--- config.mk ---
export PLATFORM = ihp-sg13g2
export DESIGN_NAME = ooo_read_responder
export DESIGN_NICKNAME = d
export VERILOG_FILES = /design/src/rtl/ooo_read_responder.sv
export SDC_FILE = /design/constraint.sdc
export NUM_CORES = 1
export LEC_CHECK = 0
export CORE_MARGIN = 30
export CORE_UTILIZATION = 35
export DETAILED_ROUTE_END_ITERATION = 7
export DONT_BUFFER_PORTS = 1
export PLACE_DENSITY_LB_ADDON = 0.08
export SYNTH_ARGS = -nofsm -noshare
export SYNTH_HDL_FRONTEND = slang
export SYNTH_SLANG_ARGS = --single-unit
--- constraint.sdc ---
create_clock -name clk -period 2.6 [get_ports clk]
set_clock_uncertainty 0.15 [all_clocks]
set_input_delay 0.26 -clock clk [delete_from_list [all_inputs] [get_ports clk]]
set_output_delay 0.26 -clock clk [all_outputs]
set_load 0.05 [all_outputs]
--- src/rtl/ooo_read_responder.sv ---
`default_nettype none
// ============================================================================
// Module   : ooo_read_responder
// Purpose  : AXI-style read-channel responder (slave end). It models a memory
//            target that answers reads out of order across IDs and in order
//            within an ID. The latency of each request depends only on its ID,
//            LAT_BASE + (2^ID_WIDTH-1-arid)*LAT_STEP cycles, so the response
//            order and data are fully predictable.
//            Response data = {id, tag}, where tag is the accept counter value
//            (mod 2^(DATA_WIDTH-ID_WIDTH)) at the time of acceptance.
// Ports    : clk, rst        - clock, synchronous active-high reset
//            s_arid_i        - request ID
//            s_arvalid_i     - request valid
//            s_arready_o     - a slot is free (from current occupancy only)
//            s_rdata_o       - response data {id, tag}
//            s_rid_o         - response ID
//            s_rvalid_o      - response valid (registered output stage)
//            s_rready_i      - response accepted
//            s_rresp_o       - response status (only with RRESP_EN)
// Options  : `define RRESP_EN adds s_rresp_o and parameter ERR_ID. Requests
//            whose ID equals ERR_ID answer SLVERR (2'b10) with zero data.
// Revision : 1.0 - initial release
// ============================================================================
module ooo_read_responder #(
  parameter int DATA_WIDTH = 8,
  parameter int ID_WIDTH   = 4,
  parameter int DEPTH      = 4,
  parameter int LAT_BASE   = 2,
  parameter int LAT_STEP   = 1
`ifdef RRESP_EN
  ,
  parameter int ERR_ID     = (1 << ID_WIDTH) - 1
`endif
) (
  input  logic                  clk,
  input  logic                  rst,
  input  logic [ID_WIDTH-1:0]   s_arid_i,
  input  logic                  s_arvalid_i,
  output logic                  s_arready_o,
  output logic [DATA_WIDTH-1:0] s_rdata_o,
  output logic [ID_WIDTH-1:0]   s_rid_o,
  output logic                  s_rvalid_o,
`ifdef RRESP_EN
  output logic [1:0]            s_rresp_o,
`endif
  input  logic                  s_rready_i
);

  localparam int TAG_W   = DATA_WIDTH - ID_WIDTH;
  localparam int LAT_MAX = LAT_BASE + ((1 << ID_WIDTH) - 1) * LAT_STEP;
  localparam int CNT_W   = $clog2(LAT_MAX + 1);
  localparam int IDX_W   = (DEPTH > 1) ? $clog2(DEPTH) : 1;

  // Per-slot storage. occ = slot holds a request; iss = the request has
  // already been moved into the R output stage and waits for its handshake.
  logic [DEPTH-1:0]    occ_q, occ_d;
  logic [DEPTH-1:0]    iss_q, iss_d;
  logic [ID_WIDTH-1:0] id_q  [DEPTH];
  logic [ID_WIDTH-1:0] id_d  [DEPTH];
  logic [TAG_W-1:0]    tag_q [DEPTH];
  logic [TAG_W-1:0]    tag_d [DEPTH];
  // Age is the rank of the slot in accept order among occupied slots
  // (0 = oldest). Ranks above a departing slot shift down by one.
  logic [IDX_W-1:0]    age_q [DEPTH];
  logic [IDX_W-1:0]    age_d [DEPTH];
  // Remaining cycles until the slot becomes eligible (0 = eligible).
  logic [CNT_W-1:0]    cnt_q [DEPTH];
  logic [CNT_W-1:0]    cnt_d [DEPTH];

  logic [TAG_W-1:0]      acc_q, acc_d;
  logic                  rvalid_q, rvalid_d;
  logic [DATA_WIDTH-1:0] rdata_q, rdata_d;
  logic [ID_WIDTH-1:0]   rid_q, rid_d;
  logic [IDX_W-1:0]      ridx_q, ridx_d;
  logic [1:0]            rresp_q, rresp_d;

  logic             free_found;
  logic [IDX_W-1:0] free_idx;
  logic             sel_found;
  logic [IDX_W-1:0] sel_idx;
  logic [IDX_W-1:0] sel_age;
  logic [IDX_W:0]   occ_cnt;
  logic [IDX_W:0]   new_age;
  logic             hs_ar;
  logic             hs_r;
  logic             load;
  logic             sel_err;

  // Latency minus one: the slot is written on the handshake edge and must be
  // eligible one cycle before the edge that raises s_rvalid_o.
  function automatic logic [CNT_W-1:0] lat_m1(input logic [ID_WIDTH-1:0] id);
    int l;
    l = LAT_BASE + (((1 << ID_WIDTH) - 1) - int'(id)) * LAT_STEP - 1;
    return l[CNT_W-1:0];
  endfunction

  // Lowest-index free slot and occupancy count.
  always_comb begin
    free_found = 1'b0;
    free_idx   = '0;
    occ_cnt    = '0;
    for (int i = DEPTH - 1; i >= 0; i--) begin
      if (!occ_q[i]) begin
        free_found = 1'b1;
        free_idx   = IDX_W'(i);
      end
      occ_cnt = occ_cnt + (IDX_W + 1)'(occ_q[i]);
    end
  end

  // Oldest eligible slot by accept order, excluding the one already staged.
  always_comb begin
    sel_found = 1'b0;
    sel_idx   = '0;
    sel_age   = '0;
    for (int i = 0; i < DEPTH; i++) begin
      if (occ_q[i] && !iss_q[i] && (cnt_q[i] == '0) &&
          (!sel_found || (age_q[i] < sel_age))) begin
        sel_found = 1'b1;
        sel_idx   = IDX_W'(i);
        sel_age   = age_q[i];
      end
    end
  end

`ifdef RRESP_EN
  assign sel_err = (int'(id_q[sel_idx]) == ERR_ID);
`else
  assign sel_err = 1'b0;
`endif

  assign s_arready_o = free_found;
  assign hs_ar       = s_arvalid_i && free_found;
  assign hs_r        = rvalid_q && s_rready_i;
  assign load        = !rvalid_q || hs_r;
  // A request accepted while another departs ranks behind the survivors.
  assign new_age     = occ_cnt - (IDX_W + 1)'(hs_r);

  always_comb begin
    occ_d    = occ_q;
    iss_d    = iss_q;
    id_d     = id_q;
    tag_d    = tag_q;
    age_d    = age_q;
    cnt_d    = cnt_q;
    acc_d    = acc_q;
    rvalid_d = rvalid_q;
    rdata_d  = rdata_q;
    rid_d    = rid_q;
    ridx_d   = ridx_q;
    rresp_d  = rresp_q;

    for (int i = 0; i < DEPTH; i++) begin
      if (occ_q[i] && (cnt_q[i] != '0)) begin
        cnt_d[i] = cnt_q[i] - 1'b1;
      end
      if (hs_r && (age_q[i] > age_q[ridx_q])) begin
        age_d[i] = age_q[i] - 1'b1;
      end
    end

    if (hs_r) begin
      occ_d[ridx_q] = 1'b0;
      iss_d[ridx_q] = 1'b0;
    end

    if (load) begin
      if (sel_found) begin
        rvalid_d       = 1'b1;
        rid_d          = id_q[sel_idx];
        ridx_d         = sel_idx;
        iss_d[sel_idx] = 1'b1;
        rdata_d        = sel_err ? '0 : {id_q[sel_idx], tag_q[sel_idx]};
        rresp_d        = sel_err ? 2'b10 : 2'b00;
      end else begin
        rvalid_d = 1'b0;
      end
    end

    // The free slot is never the departing one, so no write conflict.
    if (hs_ar) begin
      occ_d[free_idx] = 1'b1;
      iss_d[free_idx] = 1'b0;
      id_d[free_idx]  = s_arid_i;
      tag_d[free_idx] = acc_q;
      age_d[free_idx] = new_age[IDX_W-1:0];
      cnt_d[free_idx] = lat_m1(s_arid_i);
      acc_d           = acc_q + 1'b1;
    end
  end

  always_ff @(posedge clk) begin
    if (rst) begin
      occ_q    <= '0;
      iss_q    <= '0;
      acc_q    <= '0;
      rvalid_q <= 1'b0;
      rdata_q  <= '0;
      rid_q    <= '0;
      ridx_q   <= '0;
      rresp_q  <= 2'b00;
      for (int i = 0; i < DEPTH; i++) begin
        id_q[i]  <= '0;
        tag_q[i] <= '0;
        age_q[i] <= '0;
        cnt_q[i] <= '0;
      end
    end else begin
      occ_q    <= occ_d;
      iss_q    <= iss_d;
      acc_q    <= acc_d;
      rvalid_q <= rvalid_d;
      rdata_q  <= rdata_d;
      rid_q    <= rid_d;
      ridx_q   <= ridx_d;
      rresp_q  <= rresp_d;
      for (int i = 0; i < DEPTH; i++) begin
        id_q[i]  <= id_d[i];
        tag_q[i] <= tag_d[i];
        age_q[i] <= age_d[i];
        cnt_q[i] <= cnt_d[i];
      end
    end
  end

  assign s_rvalid_o = rvalid_q;
  assign s_rdata_o  = rdata_q;
  assign s_rid_o    = rid_q;
`ifdef RRESP_EN
  assign s_rresp_o  = rresp_q;
`endif

endmodule
`default_nettype wire

==> results.cfg, run 1 <==
[outcome]
status = finished, violations left
violations = fanout limit

[synthesis]
synth-compound-area-share_pct = 15.9
synth_cell_types = 36
syn_area_um2 = 8700
yosys.area_share.simple_pct = 24.0
synth_top_cell_area_share_pct = 46.7
synth.yosys.seq_area_share_pct = 46.7
synth_area_leaders = dfrbpq_1 47%, a21oi_1 7.7%, nand2_1 6.9%, o21ai_1 4.7%, mux2_1 4.0%
syn_area_per_cell_um2 = 15.2
synthCells = 571
synth-seq-cells = 83
yosysTopAreaCell = dfrbpq_1
muxShareOfSynthArea_pct = 4.84
synth_comb_area_leader = simple AND/OR/NAND/NOR gates
synth_xor_area_share_pct = 2.00
ys_warn_count = 1

[clock_network]
clk_path_buf_depth = 2
cts_hold_buffers = 6
cts_resized = 0
cts_root_buffer = buf_8
cts_tree = done
htreeDepth = 4
clk_latency_ns = 0.30
cts_buffers = 17
cts_sinks = 83
clk_pin_slew_ns = 0.03
cts_setup_buffers = 0

[sta]
tns_ns = 0
max_freq_mhz = 462
setup_viol = 0
relSlewSlack_pct = 78.7
worst_pin_slew_ns = 0.533
fin_crit_ns = 2.16
hold_violations = 0
fin_crit_sh_pct = 83.2
fanout_violations = 1
drv_slew = 0
rsz0062_at_grt = false

[detailed_routing]
routedLengthmetal2_um = 9090
drt_pass1_iterations = 5
wl_metal4_um = 317
post-route-drc-count = 0
ant_nets = 0
vias_per_cell = 5.97
detail_route.wl_per_cell_um = 27.0
route.metal3.wl_um = 8740
drt_iter0_markers = 194
vias = 4012
wirelength_um = 18200

[finish]
n_fill_cell = 1540
final_util_pct = 41.1
area_growth_pct = 14.9
final_cell_mix = 83 x nand2_1, 83 x dfrbpq_1, 83 x tiehi
fin_cells = 672
fin_area_um2 = 9990
layout-drive-gt1-share_pct = 3.27
diodes = 0
fin_nets = 669

[setup_path]
cp_max_fo = 8
start_kind = flop
path_class = reg2reg
crit_arrival_ns = 2.20
critPathCaptureType = flop
cp.required_ns = 2.64

[global_route]
grt_max_degree = 69
overflow = 0
grtUsageTotal_pct = 5.06
grt_pass1_vias = 4067
grt_pass1_wl_um = 27000
antenna_found_initial = 0

[floorplanning]
rows = 41
die-area_um2 = 47400
die_w_um = 218
die_y_um = 218
start_util_pct = 35.8
core_area_um2 = 24300
num_io_pins = 22
n_tap_cell = 0

[place]
port_buffers = 0
dp_hpwl_um = 13100
placedCellCount = 624
gp_congestion = 0.481
placed_cell_area_um2 = 8990

[power_and_ir_drop]
power_w = 0.00345
ir_drop_uv = 2230
p_per_area_nw_per_um2 = 346
power.leakage_nw = 933

[hold_path]
holdCritPathClass = in2reg

[run]
cap_violations = 0
critical path, cell delays in order (launching register included):
cell and delay (ns):
dfrbpq_1 0.18, nand2b_2 0.14, nor4_2 0.37, a21oi_1 0.22, a21oi_1 0.11, a21oi_1 0.09
a21oi_2 0.15, buf_1 0.27, mux2_1 0.24, a21o_1 0.13
per-layer routing:
layer | GRT usage, % | part of all wire (%) | vias to the layer above
Metal3 | 8.98 | 48 | 65
Metal5 | 0 | 0.039 | -
Metal1 | - | - | 2126
Metal4 | 0.0728 | 1.7 | 3
Metal2 | 11.4 | 50 | 1818
sequential cells by signal, indices dropped and copies added, names as in the netlist:
register,cells
acc_q,4
age_q,8
cnt_q,20
id_q,16
iss_q,4
occ_q,4
ridx_q,2
s_rdata_o,8
s_rvalid_o,1
tag_q,16
worst paths after layout:
| check | start | endpoint | slack (ns) | depth (start not counted) |
|---|---|---|---|---|
| min reg2reg | tag_q[2]$_SDFFE_PP0P_ | tag_q[2]$_SDFFE_PP0P_ | 0.15 | 2 |
| max reg2reg | cnt_q[10]$_SDFF_PP0_ | s_rdata_o[0]$_SDFFE_PP0P_ | 0.44 | 9 |
| max | cnt_q[10]$_SDFF_PP0_ | s_rdata_o[0]$_SDFFE_PP0P_ | 0.44 | 9 |
| min | s_arvalid_i | cnt_q[16]$_SDFF_PP0_ | 0.02 | 2 |
synth_stat cells, drive strengths merged:
library cell	instances
mux2	19
and2	7
o21ai	45
or3	5
nor2	47
tiehi	1
xnor2	5
or4	3
dfrbpq	83
nor4	4
a221oi	7
nand3b	2
nor3	14
and4	1
inv	11
nand4	6
a22oi	3
or2	7
mux4	2
nor2b	14
nand2	83
buf	56
nand2b	15
a21oi	75
xor2	7
and3	3
nand3	34
a21o	12
power breakdown:
group	internal, W	switching [W]
Sequential	0.00178	0.0000430
Clock	0.000937	0.000442
Combinational	0.0000933	0.000153
layout make-up:
| cell class | instances | area [um2] | area share, % |
|---|---|---|---|
| multi-input cells | 420 | 4060 | 40.6 |
| inverters | 11 | 61.7 | 0.617 |
| tie cells | 83 | 602 | 6.03 |
| repair buffers | 45 | 381 | 3.81 |
| flip-flops and latches | 83 | 4070 | 40.7 |
| clock buffers | 17 | 749 | 7.50 |
| clock inverters | 13 | 70.8 | 0.708 |
through the flow:
step	hold slack, ns	setup slack (ns)
after detailed placement	0.138	0.455
after floorplan	0.124	0.784
after global placement	0.133	0.450
final	0.0218	0.437
after global routing	0.0276	0.303
after CTS	0.0268	0.300
logic make-up after synthesis:
logic type | Yosys count
flops | 83
mux | 21
buf+inv | 67
xor+xnor | 12
compound gates | 142
simple gates | 245
other cells | 1
(Power assumes the default switching activity.)
==> run 2, diff against run 1 <==
==> constraint.sdc (replaced) <==
create_clock -name clk -period 1.8 [get_ports clk]
set_clock_uncertainty 0.15 [all_clocks]
set_input_delay 0.18 -clock clk [delete_from_list [all_inputs] [get_ports clk]]
set_output_delay 0.18 -clock clk [all_outputs]
set_load 0.05 [all_outputs]
==> run 2 against run 1 <==
The flow still finishes with violations (fanout limit); die area did not move; total power rose by 47%; largest power group unchanged; highest routed layer unchanged; via count rose by 5.9%; sequential share of layout area fell by 3.2 points; largest cell class is now multi-input gates.
==> results.cfg, run 2 (synthesis results as in run 1) <==
[clock_network]
clk_latency_ns = 0.30
htreeDepth = 4
cts_buffers = 17
clk_path_buf_depth = 2
clk_pin_slew_ns = 0.03
cts_tree = done
cts_root_buffer = buf_8
cts_sinks = 83

[detailed_routing]
ant_nets = 0
vias_per_cell = 5.81
route.metal3.wl_um = 9140
routedLengthmetal2_um = 9950
wirelength_um = 19500
wl_metal4_um = 422
post-route-drc-count = 0
drt_pass1_iterations = 4
vias = 4247
detail_route.wl_per_cell_um = 26.7
drt_iter0_markers = 222

[hold_path]
holdCritPathClass = in2reg

[finish]
final_common_cell = tiehi
largest_reg_flops = 20
final_cell_mix = 83 x tiehi, 80 x nand2_1, 79 x dfrbpq_1
fin_nets = 728
top_regs = cnt_q x20, id_q x16, tag_q x16
largest_register = cnt_q
n_fill_cell = 1530
diodes = 0
layout-drive-gt1-share_pct = 7.52
area_growth_pct = 24.9

[outcome]
status = finished, violations left
violations = fanout limit

[floorplanning]
die_y_um = 218
num_io_pins = 22
n_tap_cell = 0
die-area_um2 = 47400
start_util_pct = 35.8
core_area_um2 = 24300
rows = 41
die_w_um = 218

[power_and_ir_drop]
p_per_area_nw_per_um2 = 466
power.leakage_nw = 888
ir_drop_uv = 12000
power_w = 0.00506

[global_route]
overflow = 0
grt_pass1_vias = 4179
grtUsageTotal_pct = 5.35
grt_max_degree = 40
antenna_found_initial = 0
grt_pass1_wl_um = 28600

[setup_path]
start_kind = flop
crit_arrival_ns = 1.80
critPathCaptureType = flop
path_class = reg2reg
cp.required_ns = 1.83
cp_max_fo = 8

[sta]
worst_pin_slew_ns = 0.494
fanout_violations = 1
max_freq_mhz = 564
hold_violations = 0
tns_ns = 0
rsz0062_at_grt = true
fin_crit_sh_pct = 98.4
setup_viol = 0
fin_crit_ns = 1.77
relSlewSlack_pct = 80.3
drv_slew = 0

[place]
gp_congestion = 0.482
port_buffers = 0
dp_hpwl_um = 13400

[run]
cap_violations = 0
run 2: final timing paths:
kind | startpoint | end | slack [ns] | cells past startpoint
min reg2reg | tag_q[1]$_SDFFE_PP0P_ | tag_q[1]$_SDFFE_PP0P_ | 0.15 | 2
max reg2reg | cnt_q[14]$_SDFF_PP0_ | s_rdata_o[7]$_SDFFE_PP0P_ | 0.03 | 10
max | cnt_q[14]$_SDFF_PP0_ | s_rdata_o[7]$_SDFFE_PP0P_ | 0.03 | 10
min | s_arvalid_i | cnt_q[12]$_SDFF_PP0_ | 0.007 | 4
run 2: critical path, stage by stage, from the launching register on:
cell	delay, ns
dfrbpq_2	0.18
or2_1	0.13
nor4_2	0.15
buf_4	0.14
a21o_1	0.13
a21o_1	0.11
a221oi_1	0.04
o21ai_1	0.13
buf_4	0.14
and3_2	0.21
a21o_1	0.13
run 2: final cells by class:
class                      count  area (um2)  share of cell area, %
clock inverter                13        70.8                  0.651
timing repair buffer         104        1210                   11.1
inverter                      11        61.7                  0.568
multi-input combinational    420        4100                   37.7
clock buffer                  17         749                   6.89
sequential                    83        4070                   37.5
tie                           83         602                   5.54
run 2: metrics by stage:
stage	area [um2]	cells	hold slack [ns]	setup slack (ns)	util, %
floorplan	9290	653	0.124	0.0128	-
global placement	9250	647	0.124	0.0213	38.0
detailed placement	9250	647	0.124	-0.00600	38.0
CTS	10700	715	0.00190	0.0184	43.9
global route	10900	731	0.0227	-0.0363	44.7
finish	10900	731	0.00670	0.0280	44.7
run 2: routing by layer:
metal / part of all wire, % / up-vias / track usage, %
Metal1: - / 2245 / -
Metal5: 0.015 / - / 0
Metal3: 47 / 74 / 9.12
Metal4: 2.2 / 2 / 0
Metal2: 51 / 1926 / 12.6
run 2: where the power goes:
group / switching, W / internal (W) / total [W]
clock network: 0.000638 / 0.00135 / 0.00199
registers: 0.0000398 / 0.00258 / 0.00262
logic: 0.000254 / 0.000197 / 0.000451
run 2: repair_timing:
item | 4_1_cts | 5_1_grt
setup buffers | 0 | 9
cloned | 0 | 0
endpoints found under the setup margin | 8 | 29
resized for setup | 1 | 17
hold buffers | 38 | 0
pin swaps | 0 | 15
endpoints found under the hold margin | 71 | 0
